**src/rtl/midi_pkg.sv**
```systemverilog
// midi_pkg: shared MIDI message types, byte-class constants and helpers.
package midi_pkg;

    typedef enum logic [2:0] {
        NOTE_OFF, NOTE_ON, POLY_AT, CC, PROG, CH_AT, PITCH
    } msg_type_e;

    typedef enum logic [1:0] {IDLE, WAIT_D1, WAIT_D2, SYSEX} parse_state_e;

    localparam int          STATUS_BIT  = 7;
    localparam logic [7:0]  SYSEX_START = 8'hF0;
    localparam logic [7:0]  SYSEX_END   = 8'hF7;
    localparam logic [7:0]  RT_BASE     = 8'hF8;

    typedef struct packed {
        msg_type_e   mtype;
        logic [3:0]  ch;
        logic [6:0]  d1;
        logic [6:0]  d2;
    } midi_msg_t;

    function automatic logic [1:0] nbytes(msg_type_e t);
        return (t == PROG || t == CH_AT) ? 2'd1 : 2'd2;
    endfunction

endpackage

```
**src/rtl/midi_msg_fifo.sv**
```systemverilog
// midi_msg_fifo: first-word fall-through message queue with simultaneous push/pop.
module midi_msg_fifo
    import midi_pkg::*;
#(
    parameter int DEPTH = 4
) (
    input  logic      clk,
    input  logic      rst,
    input  logic      push_i,
    input  midi_msg_t data_i,
    input  logic      pop_i,
    output midi_msg_t data_o,
    output logic      vld_o,
    output logic      full_o
);

    localparam int AW = $clog2(DEPTH);

    midi_msg_t         mem_q [DEPTH];
    logic [AW-1:0]     rd_ptr_q, wr_ptr_q;
    logic [AW:0]       cnt_q;
    logic              push_ok, pop_ok;

    assign vld_o   = cnt_q != '0;
    assign full_o  = cnt_q == (AW+1)'(DEPTH);
    assign data_o  = mem_q[rd_ptr_q];
    // A push into a full queue is still taken when the head leaves in the same cycle.
    assign push_ok = push_i && (!full_o || pop_i);
    assign pop_ok  = pop_i && vld_o;

    always_ff @(posedge clk) begin
        if (rst) begin
            for (int i = 0; i < DEPTH; i++) mem_q[i] <= '0;
            rd_ptr_q <= '0;
            wr_ptr_q <= '0;
            cnt_q    <= '0;
        end else begin
            if (push_ok) mem_q[wr_ptr_q] <= data_i;
            wr_ptr_q <= wr_ptr_q + AW'(push_ok);
            rd_ptr_q <= rd_ptr_q + AW'(pop_ok);
            cnt_q    <= cnt_q + (AW+1)'(push_ok) - (AW+1)'(pop_ok);
        end
    end

endmodule

```
**src/rtl/midi_msg_parser.sv**
```systemverilog
// midi_msg_parser: MIDI channel-voice decoder with running status, real-time
// pass-through, channel filter and output message queue.
module midi_msg_parser
    import midi_pkg::*;
#(
    parameter int          DEPTH       = 4,
    parameter logic [15:0] CH_MASK     = 16'hFFFF,
    parameter bit          VEL0_IS_OFF = 1'b1
) (
    input  logic       clk,
    input  logic       rst,
    input  logic [7:0] din,
    input  logic       din_vld,
    output logic       msg_vld,
    input  logic       msg_rdy,
    output logic [2:0] msg_type,
    output logic [3:0] msg_ch,
    output logic [6:0] msg_d1,
    output logic [6:0] msg_d2,
    output logic       rt_vld,
    output logic [2:0] rt_code,
    output logic       overflow
);

    parse_state_e state_q, state_d;
    msg_type_e    run_type_q, run_type_d;
    logic [3:0]   run_ch_q, run_ch_d;
    logic [6:0]   d1_q, d1_d;
    logic         rt_vld_q, overflow_q;
    logic [2:0]   rt_code_q;
    logic         is_rt, is_ch, done, push, pop, full;
    midi_msg_t    msg, head;

    assign is_rt = din >= RT_BASE;
    assign is_ch = din[STATUS_BIT] && din[7:4] != 4'hF;
    assign pop   = msg_vld && msg_rdy;
    assign push  = done && CH_MASK[msg.ch];

    always_comb begin
        state_d    = state_q;
        run_type_d = run_type_q;
        run_ch_d   = run_ch_q;
        d1_d       = d1_q;
        done       = 1'b0;
        msg        = '{run_type_q, run_ch_q, d1_q, din[6:0]};
        if (din_vld && !is_rt) begin
            if (is_ch) begin
                state_d    = WAIT_D1;
                run_type_d = msg_type_e'(din[6:4]);
                run_ch_d   = din[3:0];
            end else if (din[STATUS_BIT]) begin
                // SysEx and System Common both kill running status.
                state_d    = din == SYSEX_START ? SYSEX : IDLE;
                run_type_d = NOTE_OFF;
                run_ch_d   = '0;
            end else if (state_q == WAIT_D1 && nbytes(run_type_q) == 2'd1) begin
                done   = 1'b1;
                msg.d1 = din[6:0];
                msg.d2 = '0;
            end else if (state_q == WAIT_D1) begin
                d1_d    = din[6:0];
                state_d = WAIT_D2;
            end else if (state_q == WAIT_D2) begin
                done    = 1'b1;
                state_d = WAIT_D1;
            end
        end
        if (VEL0_IS_OFF && msg.mtype == NOTE_ON && msg.d2 == '0) msg.mtype = NOTE_OFF;
    end

    always_ff @(posedge clk) begin
        if (rst) begin
            state_q    <= IDLE;
            run_type_q <= NOTE_OFF;
            run_ch_q   <= '0;
            d1_q       <= '0;
            rt_vld_q   <= 1'b0;
            rt_code_q  <= '0;
            overflow_q <= 1'b0;
        end else begin
            state_q    <= state_d;
            run_type_q <= run_type_d;
            run_ch_q   <= run_ch_d;
            d1_q       <= d1_d;
            rt_vld_q   <= din_vld && is_rt;
            rt_code_q  <= din_vld && is_rt ? din[2:0] : rt_code_q;
            overflow_q <= overflow_q || (push && full && !pop);
        end
    end

    midi_msg_fifo #(.DEPTH(DEPTH)) u_fifo (
        .clk    (clk),
        .rst    (rst),
        .push_i (push),
        .data_i (msg),
        .pop_i  (pop),
        .data_o (head),
        .vld_o  (msg_vld),
        .full_o (full)
    );

    assign msg_type = head.mtype;
    assign msg_ch   = head.ch;
    assign msg_d1   = head.d1;
    assign msg_d2   = head.d2;
    assign rt_vld   = rt_vld_q;
    assign rt_code  = rt_code_q;
    assign overflow = overflow_q;

endmodule
```
**config.mk**
```make
export PLATFORM = asap7
export DESIGN_NAME = midi_msg_parser
export DESIGN_NICKNAME = d
export VERILOG_FILES = /design/src/rtl/midi_pkg.sv /design/src/rtl/midi_msg_fifo.sv /design/src/rtl/midi_msg_parser.sv
export SDC_FILE = /design/constraint.sdc
export NUM_CORES = 1
export LEC_CHECK = 0
export BUFFER_PORTS_ARGS = -buffer_cell BUFx4_ASAP7_75t_R
export CAP_MARGIN = 40
export CORE_AREA = 0.5 0.5 14.2 14.4
export CORNER = TC
export DETAILED_ROUTE_END_ITERATION = 8
export DIE_AREA = 0 0 14.7 14.9
export GPL_TIMING_DRIVEN = 1
export PLACE_DENSITY = 0.73
export SYNTH_ARGS = -nofsm -noshare
export SYNTH_HDL_FRONTEND = slang
export SYNTH_SLANG_ARGS = --single-unit
```
**constraint.sdc**
```tcl
# times in ps, capacitances in fF
create_clock -name clk -period 470 [get_ports clk]
set_input_delay 47 -clock clk [delete_from_list [all_inputs] [get_ports clk]]
set_output_delay 47 -clock clk [all_outputs]
set_load 5 [all_outputs]
```
Word level (Yosys, flattened, before mapping)
Memories as Yosys holds them, arrays and structs flattened. A register that Yosys moved wholly into a read port is not among the register bits.
Cells that the tools add are included.
Word-level totals
  register bits: 28
  bits in latches: 0
  RAM bits: 84
  ROM bits: 16
  bits of input ports: 12
  output and inout port bits: 27
  word-level logic and storage cells: 90
  memories: 2
Operators by class
  $add $sub $neg: 4
  $mul: 0
  divide/modulo/power cells: 0
  magnitude comparators: 2
  eq/ne operators: 10
  shift operators: 0
  mux-type cells: 34
  bitwise operators: 3
  reductions and logical operators: 25
Memories
  u_fifo.mem_q: words 4, width 21, rd ports 1, clocked after Yosys merged registers in 1, wr ports 4, RTL line midi_msg_fifo.sv:19  | midi_msg_t mem_q [DEPTH];
  (name not given): words 16, width 1, rd ports 1, clocked after Yosys merged registers in 1, wr ports 0, RTL line midi_msg_parser.sv:37  | assign push = done && CH_MASK[msg.ch];
Operator list (number)
  2-to-1 mux 14 bit: 4
  2-to-1 mux 21 bit: 1
  OR reduction 21 bit: 1
  2-to-1 mux 2 bit: 9
  2-to-1 mux 4 bit: 4
  2-to-1 mux 1 bit: 13
  logical AND 1 bit: 11
  equality test 3 bit, second input constant: 3
  2-to-1 mux 3 bit: 3
  equality test 8 bit, second input constant: 1
  greater-or-equal comparator 8 bit, second input constant: 1
  zero test 7 bit: 1
  < comparator 4 x 5 -> 1 bit, second input constant: 1
  AND reduction 5 bit: 1
  adder 2 x 1 -> 2 bit: 2
  equality test 2 x 1 -> 1 bit, second input constant: 2
  != test 4 bit, second input constant: 1
  nonzero test 4 bit: 1
  adder 3 x 1 -> 3 bit: 1
  equality test 3 x 1 -> 1 bit, second input constant: 1
  zero test 1 bit: 3
  logical OR 1 bit: 3
  != test 3 bit, second input constant: 1
  inverter 1 bit: 3
  other kinds (6): 6

Logic depth before layout (Yosys ltp)
Gate-level depths: netlist (run 1).
  depth after elaboration: 16
  gate-level depth with buffers: 10
  gate-level depth less buffers: 8

By module
A second synthesis (run 1) with hierarchy kept.
Unflattened totals
  cells, all modules: 666
  area total of the unflattened synthesis: 85.206 um2
Modules (own cells, without submodules)
  midi_msg_fifo: instances 1, cells each 523, area each 68.205 um2, seq. area each 26.536 um2
  midi_msg_parser: instances 1, cells each 143, area each 17.000 um2, seq. area each 6.124 um2

Worst setup path before layout (run 1)
No wires, ideal clock.
  kind: reg2reg
  start point: register run_type_q[1]
  end point: register u_fifo.cnt_q[2]
  setup time: 17.3 ps
  arrival: 280.8 ps
  data required time: 452.7 ps
  slack: 171.9 ps
  cell stages (with the launch flop): 11
  buffers on the path: 2
  clock period less this slack: 298.1 ps
  path through: DFFHQNx1 BUFx6f INVx2 OR4x1 AO21x1 BUFx6f AOI21x1 FAx1 XNOR2x2 XNOR2x2 AND2x2
Between the ends
  longest elaborated chain between the ends: 13
  elaborated cells on any way between the ends: 14
  classes of those cells: 2 x add/sub; 3 x eq/ne; 5 x mux; 4 x reduce/logical
RTL lines
  from (decl): RTL line midi_msg_parser.sv:26  | msg_type_e run_type_q, run_type_d;
  from (signal assigned): RTL line midi_msg_parser.sv:82  | run_type_q <= run_type_d;
  equality test 3 bit: RTL line midi_pkg.sv:23  | return (t == PROG || t == CH_AT) ? 2'd1 : 2'd2;
  logical OR 1 bit (*): RTL line midi_pkg.sv:23
  2-to-1 mux 2 bit (*): RTL line midi_pkg.sv:23
  equality test 2 x 1 -> 1 bit (*): RTL line midi_msg_parser.sv:56  | end else if (state_q == WAIT_D1 && nbytes(run_type_q) == 2'd1) begin
  logical AND 1 bit (*): RTL line midi_msg_parser.sv:56
  2-to-1 mux 1 bit (*): RTL line midi_msg_parser.sv:56
  2-to-1 mux 1 bit (*): RTL line midi_msg_parser.sv:51  | end else if (din[STATUS_BIT]) begin
  2-to-1 mux 1 bit (*): RTL line midi_msg_parser.sv:47  | if (is_ch) begin
  2-to-1 mux 1 bit (*): RTL line midi_msg_parser.sv:46  | if (din_vld && !is_rt) begin
  logical AND 1 bit (*): RTL line midi_msg_parser.sv:37
  logical AND 1 bit (*): RTL line midi_msg_fifo.sv:28  | assign push_ok = push_i && (!full_o || pop_i);
  adder 3 x 1 -> 3 bit (*): RTL line midi_msg_fifo.sv:41  | cnt_q <= cnt_q + (AW+1)'(push_ok) - (AW+1)'(pop_ok);
  subtractor 3 x 1 -> 3 bit (*): RTL line midi_msg_fifo.sv:41
  to (signal assigned): RTL line midi_msg_fifo.sv:41
  to (decl): RTL line midi_msg_fifo.sv:21  | logic [AW:0] cnt_q;
Every way passes the cells marked *; elsewhere a longest branch is shown, timed or not.
A chain may end at the register's enable or synchronous reset.

==> out/qor.yml, run 1 <==
status: "completed"
synth_commonest_cells: "112 x DFFHQNx1, 81 x AO21x1, 74 x INVx1"
grt_pass1_vias: 5440
synthFlopType: "DFFHQNx1"
worst-path-max-fanout: 25
fill_cells: 897
drive_gt1_frac: 0.2542
worstRegToRegCells: 6
hold_class: "input port to register"
cts.sinks: 112
reg2reg_setup_slack_ps: 73
grt_start_max_net_pins: 45
worstPathCellList: "BUFx3, NAND2x1, OA211x2, AO21x1, BUFx4"
grt_first_pass_wirelength_mm: 2.696
critPathKind: "register to primary output"
drtAntennaViolNets: 0
finalHoldViolCount: 0
placed_area_um2: 85.41
yosysTopAreaCell: "DFFHQNx1"
slowest_delay_ps: 108
route.detailed.drc: 0
syn_area_um2: 82.58
drt_iter0_markers: 174
reg2reg_from: "run_type_q[2]$_SDFFE_PP0P_"
cp-startpoint: "u_fifo.rd_ptr_q[0]$_SDFF_PP0_"
synth_seq_area_share: 0.3955
insertion_delay_ps: 70
yosysUniqueCellTypes: 33
cts_hold_buf: 0
max_freq_ghz: 2.488
fin_cells: 755
end_kind: "primary output"
root_buffer: "BUFx4"
setup_violations: 0
synthCells: 646
ioPinCount: 39
ys_ff_latch: 112
critPathCapture: "msg_d1[0]"
worst_ep_arrival_time_ps: 355
num_rows: 51
diodes: 0
start_util: 0.4407
timing.final.crit_share: 0.8552
cp_slowest_cell: "DFFHQNx2"
areaGrowthSynthToFinish_pct: 7.151
vias: 5862
cts.reportedPaths.clkPinSlew_ps: 35
core_um2: 187.4
slew_headroom: 0.4539
synthesis.nets: 659
fin_skew_ps: 6.327
htree_levels: 3
slew_viol_final: 0
wirelength_mm: 1.705
wire_per_inst_um: 2.258
die_x_um: 14.70
cts_inserted_buffers: 9
clockBufferDepth: 2
ir_drop_v: 0.002810
cts_tree: "done"
yosysMostFrequentCell: "DFFHQNx1"
async_flop_share: 0
worst_ep_required_time_ps: 423
dieArea_um2: 219.0
grtUsageTotal: 0.09706
p_leak_uw: 0.08502
place_inst: 739
die_h_um: 14.90
rsz0062_at_grt: "false"
r2r_end: "u_fifo.mem_q[0][8]$_SDFFCE_PN0P_"
overflow: 0
maxCapViolations: 0
setup_tns_ps: 0
avgSynthCellArea_um2: 0.1278
via_per_inst: 7.764
worstMarginPinSlew_ps: 174.8
numPortBuffers: 38
p_per_area_nw_per_um2: 7045
yosys_warnings: 1
dp_hpwl_mm: 1.170
firstDrtPassIters: 4
crit_path_start_kind: "register"
period_minus_slack_ps: 401.9
yosysTopAreaCellShare: 0.3955
cts_setup_buffers: 0
fin_area_um2: 88.49
finalNetCount: 661
place.gp.congestion: 0.5615
synth.area.top_cells: "DFFHQNx1 40%, AO21x1 8.6%, OA211x2 6.1%, OAI22x1 5.3%, NOR2x1 4.7%"
cts-resized-gates: 0
-- flip-flops by register name (all words and copies together) (netlist names) --
signal           count
overflow             1
u_fifo.mem_q        84
run_type_q           3
u_fifo.wr_ptr_q      2
rt_vld               1
d1_q                 7
u_fifo.cnt_q         3
state_q              2
rt_code              3
run_ch_q             4
u_fifo.rd_ptr_q      2
-- metal layers --
layer  vias to the layer above  global-route usage  routed length (um)
M1                        2244                   -                   -
M2                        3191              0.2240                 631
M3                         381              0.1982                 866
M4                          46             0.02005                 164
M5                           0             0.02937                  43
M6                           0                   0                   0
M7                           -                   0                   0
-- placed cells by master, fill, tap and decap left out --
master / netlist / final
NAND2x2: 1 / 1
OR3x1: 6 / 6
BUFx4: 0 / 47
CKINVDCx8: 0 / 1
AND3x2: 1 / 1
AO21x1: 81 / 81
BUFx24: 0 / 2
DFFHQNx1: 112 / 111
AND2x2: 11 / 11
AND4x1: 11 / 11
INVx6: 0 / 1
OR5x1: 3 / 3
NAND2x1: 43 / 43
AOI211x1: 2 / 2
OR2x2: 8 / 8
XOR2x2: 1 / 1
BUFx3: 5 / 10
OA211x2: 43 / 43
FAx1: 1 / 1
XNOR2x2: 4 / 4
NOR3x1: 7 / 7
AO32x1: 25 / 25
CKINVDCx6p67: 0 / 2
INVx2: 3 / 3
AO211x2: 1 / 1
NOR2x1: 44 / 44
OR4x1: 5 / 5
INVx8: 0 / 1
OA21x2: 26 / 26
OAI22x1: 30 / 30
DFFHQNx2: 0 / 1
BUFx10: 0 / 1
AND3x1: 26 / 26
AOI21x1: 9 / 9
OA221x2: 1 / 1
OAI21x1: 9 / 9
INVx1: 74 / 74
-- worst min path at each step --
stage                     slack [ps]                          endpoint  cells after the start                           from
after detailed placement          52     u_fifo.mem_q[3][18]$_DFFE_PP_                      1  u_fifo.mem_q[3][18]$_DFFE_PP_
after CTS                          9  u_fifo.mem_q[0][6]$_SDFFCE_PN0P_                      2                         din[6]
after global routing               7  u_fifo.mem_q[0][6]$_SDFFCE_PN0P_                      2                         din[6]
after global placement            52     u_fifo.mem_q[3][18]$_DFFE_PP_                      1  u_fifo.mem_q[3][18]$_DFFE_PP_
final                             12  u_fifo.mem_q[0][6]$_SDFFCE_PN0P_                      2                         din[6]
after floorplan                   50     u_fifo.mem_q[3][18]$_DFFE_PP_                      1  u_fifo.mem_q[3][18]$_DFFE_PP_
-- power by group --
part	internal [uW]	total (uW)	switching [uW]
clock	86.8	196	109
sequential	291	306	14.7
combinational	49.1	122	72.4
total	427	623	196
-- critical path: cells and delay by family (launching register included) --
family / cells / cell delay (ps)
flops: 1 / 108
buf+inv: 2 / 95
compound gates: 2 / 61
simple gates: 1 / 15
-- logic make-up after synthesis --
| family | share of synthesized area |
|---|---|
| DFF | 0.3955 |
| xor gates and xnor gates | 0.009710 |
| adders and majority gates | 0.002472 |
| and+or+nand+nor | 0.1868 |
| buffers and inverters | 0.1033 |
| AOI/OAI and AO/OA | 0.3023 |
-- stage by stage --
stage	total power, uW	hold slack (ps)	setup slack [ps]	util
after floorplan	422.8	50.21	171.9	-
after global placement	437.7	51.73	94.22	0.4558
after detailed placement	439.7	52.21	85.97	0.4558
after CTS	623.5	8.961	66.30	0.4722
after global routing	638.1	6.785	53.90	0.4722
final	623.4	11.55	68.05	0.4722
-- layout make-up --
class                   count  area [um^2]  area share
flip-flops and latches    112        32.67      0.3693
clock buffers              11        1.793     0.02027
inverters                  77        3.412     0.03856
repair buffers             49        4.957     0.05602
clock inverters             5        1.283     0.01450
well taps                 102        2.974     0.03361
multi-input cells         399        41.39      0.4678
Note: power is estimated with default switching activity, not from simulation.
==> run 2: changes to the inputs <==
- CORE_AREA: 0.5 0.5 14.2 14.4 -> 0.5 0.5 13.7 13.9
- DIE_AREA: 0 0 14.7 14.9 -> 0 0 14.2 14.4
- PLACE_DENSITY: 0.73 -> 0.79
- SYNTH_HIERARCHICAL: not set -> 1
- SYNTH_MINIMUM_KEEP_SIZE: not set -> 0
==> run 2 against run 1 <==
  * Global-route usage decreased by 0.12 points
  * Setup slack improved by 21 ps
  * Largest cell class unchanged
  * Clock skew decreased by 1.5 ps
  * Maximum frequency increased by 5.6%
  * Combinational power decreased by 70%
  * Non-clock buffer count unchanged
  * First-iteration DRC count decreased by 32%
  * Highest routed layer unchanged
  * Cell count increased by 2.4%
  * Design area increased by 1.6%
  * Register-to-register slack improved by 17 ps
  * Largest power group unchanged
==> out/qor.yml, run 2 <==
status: "completed"
synthCells: 666  # +3.1%
cts_inserted_buffers: 9  # unchanged
numPortBuffers: 38  # unchanged
maxCapViolations: 0  # unchanged
root_buffer: "BUFx4"
largest-register: "u_fifo/mem_q"
crit_top_cell: "INVx2"
overflow: 0  # unchanged
yosysMostFrequentCell: "DFFHQNx1"
worstPathCellList: "INVx2, AND4x1, OA211x2, INVx2, OR4x1, NOR2x1, AO22x2"
rsz0062_at_grt: "false"
start_util: 0.4908  # +0.05010
setup_violations: 0  # unchanged
finalPower_uw: 477.1  # -23%
dieArea_um2: 204.5  # -6.6%
via_per_inst: 7.410  # -4.6%
async_flop_share: 0  # unchanged
route.detailed.drc: 0  # unchanged
synth_commonest_cells: "112 x DFFHQNx1, 80 x NOR2x1, 72 x AO21x1"
period_minus_slack_ps: 380.5  # -21.49 ps
ir_drop_v: 0.002203  # -22%
yosys_warnings: 33  # +32
min_from: "din_vld"
p_per_area_nw_per_um2: 5308  # -25%
p_leak_uw: 0.09415  # +11%
diodes: 0  # unchanged
areaGrowthSynthToFinish_pct: 5.492
core_um2: 173.6  # -7.4%
yosysUniqueCellTypes: 33  # unchanged
hold-worst-slack_ps: 9.377  # -2.177 ps
cts-resized-gates: 0  # unchanged
grtUsageTotal: 0.09590  # -0.001157
grt_pass1_vias: 5417  # -0.42%
vias: 5728  # -2.3%
wire_per_inst_um: 2.032  # -10%
reg2reg_setup_slack_ps: 90  # +17 ps
setup_tns_ps: 0  # unchanged
worst-path-max-fanout: 21  # -16%
insertion_delay_ps: 67  # -3 ps
min_to: "rt_vld$_SDFF_PP0_"
cts_hold_buf: 0  # unchanged
yosysTopAreaCellShare: 0.3833  # -0.01218
syn_area_um2: 85.21  # +3.2%
die_h_um: 14.40  # -3.4%
wl_m3_um: 813  # -6.1%
drt_iter0_markers: 118  # -32%
grt_first_pass_wirelength_mm: 2.559  # -5.1%
fin_skew_ps: 4.840  # -1.487 ps
r2r_end: "u_fifo/mem_q[3][2]$_DFFE_PP_"
finalNetCount: 683  # +3.3%
synthFlopType: "DFFHQNx1"
top_layer_used: "M5"
final_util: 0.5178  # +0.04554
place.gp.congestion: 0.5302  # -5.6%
synth_seq_area_share: 0.3833  # -0.01218
yosysTopAreaCell: "DFFHQNx1"
grt_start_max_net_pins: 74  # +64%
wl_m2_um: 616  # -2.4%
cp_slowest_cell: "DFFHQNx1"
path_buf_inv: 2  # unchanged
reg2reg_from: "run_type_q[2]$_SDFFE_PP0P_"
drtAntennaViolNets: 0  # unchanged
final_cell_mix: "111 x DFFHQNx1, 80 x NOR2x1, 72 x AO21x1, 49 x AND3x1"
timing.final.crit_share: 0.8095  # -0.04573
drive_gt1_frac: 0.3111  # +0.05690
synth.area.top_cells: "DFFHQNx1 38%, NOR2x1 8.2%, AO21x1 7.4%, AND3x1 5.0%, OA211x2 4.5%"
critPathKind: "register to register"
top_regs: "u_fifo/mem_q: 84 flops, d1_q: 7 flops, run_ch_q: 4 flops"
max_freq_ghz: 2.628  # +5.6%
firstDrtPassIters: 4  # unchanged
ioPinCount: 39  # unchanged
ys_ff_latch: 112  # unchanged
dp_hpwl_mm: 1.044  # -11%
num_rows: 49  # -3.9%
cts_setup_buffers: 0  # unchanged
slowest_delay_ps: 68  # -40 ps
worst_ep_arrival_time_ps: 435  # +80 ps
htree_levels: 3  # unchanged
final_common_cell: "DFFHQNx1"
cts.reportedPaths.clkPinSlew_ps: 31  # -4 ps
path_delay_family: "simple AND/OR/NAND/NOR gates"
wl_m4_um: 113  # -31%
worst_ep_required_time_ps: 525  # +102 ps
finalHoldViolCount: 0  # unchanged
place_inst: 757  # +2.4%
wirelength_mm: 1.571  # -7.9%
synthesis.nets: 679  # +3.0%
fill_cells: 859  # -4.2%
cts.sinks: 112  # unchanged
critical_path_cell_count: 7  # +2
slew_headroom: 0.4340  # -0.01986
fin_cells: 773  # +2.4%
end_kind: "register"
slew_viol_final: 0  # unchanged
worstMarginPinSlew_ps: 181.1  # +6.356 ps
worstRegToRegCells: 7  # +1
clockBufferDepth: 2  # unchanged
hold_class: "input port to register"
crit_path_start_kind: "register"
cts_tree: "done"
largest_reg_flops: 84  # unchanged
hold_depth: 2  # unchanged
die_x_um: 14.20  # -3.4%
avgSynthCellArea_um2: 0.1279  # about the same
[run 2: worst reg2reg max path: cells and delay by family (launching register included)]
family	cells	stage delay, ps
and+or+nand+nor	3	152
DFF	1	68
buffers and inverters	2	42
AOI/OAI and AO/OA	2	106
[run 2: routing by layer]
layer	global-route usage	up-vias
M4	0.01625	35
M5	0.02202	0
M1	-	2268
M6	0	0
M2	0.2224	3114
M3	0.2033	311
M7	0	-
[run 2: stage by stage]
step | cell area [um^2] | worst slack [ps]
CTS | 89.89 | 98.45
finish | 89.89 | 89.55
detailed placement | 88.11 | 99.14
floorplan | 85.21 | 112.1
global placement | 88.11 | 108.3
global route | 89.89 | 83.27
[run 2: cell type report]
cell class | count | area, um^2 | share of cell area
tap | 98 | 2.858 | 0.03179
clock inverter | 1 | 0.07290 | 0.0008110
multi-input combinational | 448 | 45.33 | 0.5043
inverter | 50 | 2.231 | 0.02482
timing repair buffer | 49 | 5.016 | 0.05580
sequential | 112 | 32.67 | 0.3635
clock buffer | 15 | 1.706 | 0.01898
[run 2: worst max-delay path by stage]
stage | from | endpoint | slack [ps]
2_1_floorplan | u_fifo/cnt_q[1]$_SDFF_PP0_ | u_fifo/cnt_q[2]$_SDFF_PP0_ | 112
3_5_place_dp | run_type_q[2]$_SDFFE_PP0P_ | u_fifo/mem_q[3][6]$_DFFE_PP_ | 99
3_3_place_gp | run_type_q[2]$_SDFFE_PP0P_ | u_fifo/mem_q[3][8]$_DFFE_PP_ | 108
5_1_grt | run_type_q[2]$_SDFFE_PP0P_ | u_fifo/mem_q[3][12]$_DFFE_PP_ | 83
4_1_cts | run_type_q[2]$_SDFFE_PP0P_ | u_fifo/mem_q[3][6]$_DFFE_PP_ | 98
6_report | run_type_q[2]$_SDFFE_PP0P_ | u_fifo/mem_q[3][2]$_DFFE_PP_ | 90
[run 2: power breakdown]
part	internal, uW	switching (uW)
registers	284	2.36
clock network	65.3	89.4
logic	13.0	23.2
[run 2: logic make-up (layout without fill, tap and decap cells)]
family	count (synthesis)	count (layout)	synth area share
AND/OR/NAND/NOR	230	230	0.2457
AO/OA/AOI/OAI	212	212	0.2745
flip-flops	112	112	0.3833
buffers and inverters	106	115	0.08470
XOR/XNOR	5	5	0.009411
adder cells (fa/ha/maj)	1	1	0.002396
==> run 3: changes to the inputs <==
- PLACE_DENSITY: 0.79 -> 0.81
- clock period: 470 -> 350 ps (I/O delays scaled with it)
==> run 3 against run 2 <==
  * Via count up 1.1%
  * Clock-buffer cell count down 1
  * Register-to-register slack worse by 82 ps
  * Core utilization up 1.1 points
  * Maximum frequency up 11%
  * Sequential share of layout area down 0.75 points
  * Critical path type unchanged
  * Largest cell class unchanged
  * Highest routed layer unchanged
==> out/qor.yml, run 3 (synthesis results as in run 2) <==
wl_m4_um: 129  # +14%
slew_headroom: 0.3948  # -0.03927
wire_per_inst_um: 1.982  # -2.5%
fin_ws_ps: 7.793  # -81.75 ps
final_common_cell: "DFFHQNx1"
worst_ep_required_time_ps: 406  # -119 ps
num_rows: 49  # unchanged
placed_area_um2: 89.62  # +1.7%
reg2reg_from: "run_type_q[2]$_SDFFE_PP0P_"
setup_violations: 0  # unchanged
maxCapViolations: 0  # unchanged
dieArea_um2: 204.5  # unchanged
place_inst: 773  # +2.1%
overflow: 0  # unchanged
worstMarginPinSlew_ps: 193.7  # +12.57 ps
worst-path-max-fanout: 9  # -57%
numPortBuffers: 38  # unchanged
p_leak_uw: 0.09824  # +4.3%
status: "completed"
timing.final.crit_share: 0.9777  # +0.1683
drt_iter0_markers: 136  # +15%
fin_cells: 791  # +2.3%
end_kind: "register"
dp_hpwl_mm: 1.097  # +5.0%
crit_path_start_kind: "register"
top_regs: "u_fifo/mem_q: 84 flops, d1_q: 7 flops, run_ch_q: 4 flops"
final_cell_mix: "111 x DFFHQNx1, 80 x NOR2x1, 72 x AO21x1, 49 x AND3x1, 47 x BUFx4"
largest-register: "u_fifo/mem_q"
root_buffer: "BUFx4"
drtAntennaViolNets: 0  # unchanged
place.gp.congestion: 0.5530  # +4.3%
worstRegToRegCells: 9  # +2
core_um2: 173.6  # unchanged
worstPathCellList: "INVx2, AND4x1, OA211x2, XNOR2x2, NOR2x1, FAx1, XNOR2x2, XNOR2x2, AND2x2"
grt_pass1_vias: 5378  # -0.72%
drive_gt1_frac: 0.3304  # +0.01934
die_h_um: 14.40  # unchanged
hold-worst-slack_ps: 4.177  # -5.200 ps
finalHoldViolCount: 0  # unchanged
fill_cells: 851  # -0.93%
setup_tns_ps: 0  # unchanged
htree_levels: 3  # unchanged
grtUsageTotal: 0.09701  # +0.001109
pre_cts_slack_ps: 8.017  # -91.13 ps
die_x_um: 14.20  # unchanged
hold_class: "input port to register"
min_to: "u_fifo/cnt_q[1]$_SDFF_PP0_"
diodes: 0  # unchanged
cts.sinks: 112  # unchanged
slew_viol_final: 0  # unchanged
period_minus_slack_ps: 342.2  # -38.25 ps
clockBufferDepth: 2  # unchanged
cts.reportedPaths.clkPinSlew_ps: 31  # about the same
reg2reg_setup_slack_ps: 8  # -82 ps
wl_m3_um: 803  # -1.2%
hold_depth: 3  # +1
fin_area_um2: 91.77  # +2.1%
firstDrtPassIters: 3  # -1
critPathKind: "register to register"
areaGrowthSynthToFinish_pct: 7.700
min_from: "rst"
vias: 5792  # +1.1%
route.detailed.drc: 0  # unchanged
grt_start_max_net_pins: 58  # -22%
largest_reg_flops: 84  # unchanged
start_util: 0.4908  # unchanged
max_freq_ghz: 2.922  # +11%
grt_first_pass_wirelength_mm: 2.558  # about the same
ioPinCount: 39  # unchanged
cp_slowest_cell: "DFFHQNx1"
crit_top_cell: "XNOR2x2"
fin_skew_ps: 5.377  # +0.5369 ps
finalNetCount: 702  # +2.8%
insertion_delay_ps: 67  # about the same
slowest_delay_ps: 66  # -2 ps
ir_drop_v: 0.002706  # +23%
r2r_end: "u_fifo/cnt_q[2]$_SDFF_PP0_"
cts_inserted_buffers: 9  # unchanged
cts_tree: "done"
worst_ep_arrival_time_ps: 398  # -37 ps
wirelength_mm: 1.568  # -0.19%
via_per_inst: 7.322  # -1.2%
p_per_area_nw_per_um2: 7103  # +34%
wl_m2_um: 601  # -2.4%
==> run 3: critical path: cells and delay by family (launching register included) <==
family	cells	cell delay [ps]
compound gates	1	48
xor+xnor	3	102
fa+ha+maj	1	26
buf+inv	1	13
flops	1	66
simple gates	3	74
==> run 3: area by class of cell <==
class	instances	area (um^2)	share of cell area
clock inverters	1	0.07290	0.0007944
clock buffers	14	1.823	0.01986
flip-flops and latches	112	32.67	0.3561
repair buffers	68	6.765	0.07372
multi-input cells	448	45.33	0.4940
well taps	98	2.858	0.03114
inverters	50	2.245	0.02447
==> run 3: timing repair <==
action | in CTS | in global routing
hold endpoints to repair | 2 | 0
resized for setup | 0 | 1
endpoints found under the setup margin | 0 | 6
setup buffers | 0 | 1
hold buffers | 2 | 0
==> run 3: per-stage QoR <==
| step | utilization | total power, uW |
|---|---|---|
| 2_1_floorplan | - | 441.0 |
| 3_3_place_gp | 0.5163 | 450.5 |
| 3_5_place_dp | 0.5163 | 451.3 |
| 4_1_cts | 0.5280 | 652.8 |
| 5_1_grt | 0.5286 | 664.8 |
| 6_report | 0.5286 | 651.8 |
==> run 3: worst max-delay path by stage <==
stage,from,end,slack (ps),cells past startpoint
3_3_place_gp,run_type_q[2]$_SDFFE_PP0P_,u_fifo/cnt_q[2]$_SDFF_PP0_,17,9
3_5_place_dp,run_type_q[2]$_SDFFE_PP0P_,u_fifo/cnt_q[2]$_SDFF_PP0_,8,9
5_1_grt,run_type_q[2]$_SDFFE_PP0P_,u_fifo/cnt_q[2]$_SDFF_PP0_,-0.4,9
2_1_floorplan,u_fifo/cnt_q[1]$_SDFF_PP0_,u_fifo/cnt_q[2]$_SDFF_PP0_,-8,9
6_report,run_type_q[2]$_SDFFE_PP0P_,u_fifo/cnt_q[2]$_SDFF_PP0_,8,9
4_1_cts,run_type_q[2]$_SDFFE_PP0P_,u_fifo/cnt_q[2]$_SDFF_PP0_,5,9
==> run 3: metal layers <==
| metal | track usage | vias to the layer above | share of wire |
|---|---|---|---|
| M7 | 0 | - | 0 |
| M6 | 0 | 0 | 0 |
| M5 | 0.02482 | 0 | 0.021 |
| M4 | 0.01467 | 32 | 0.082 |
| M3 | 0.2048 | 302 | 0.51 |
| M2 | 0.2248 | 3153 | 0.38 |
| M1 | - | 2305 | - |
==> run 3: power by group <==
group	leakage [uW]	internal [uW]	switching, uW
registers	0.0246	381	2.89
logic	0.0712	19.4	31.9
clock network	0.00245	98.9	118
total	0.0982	499	152
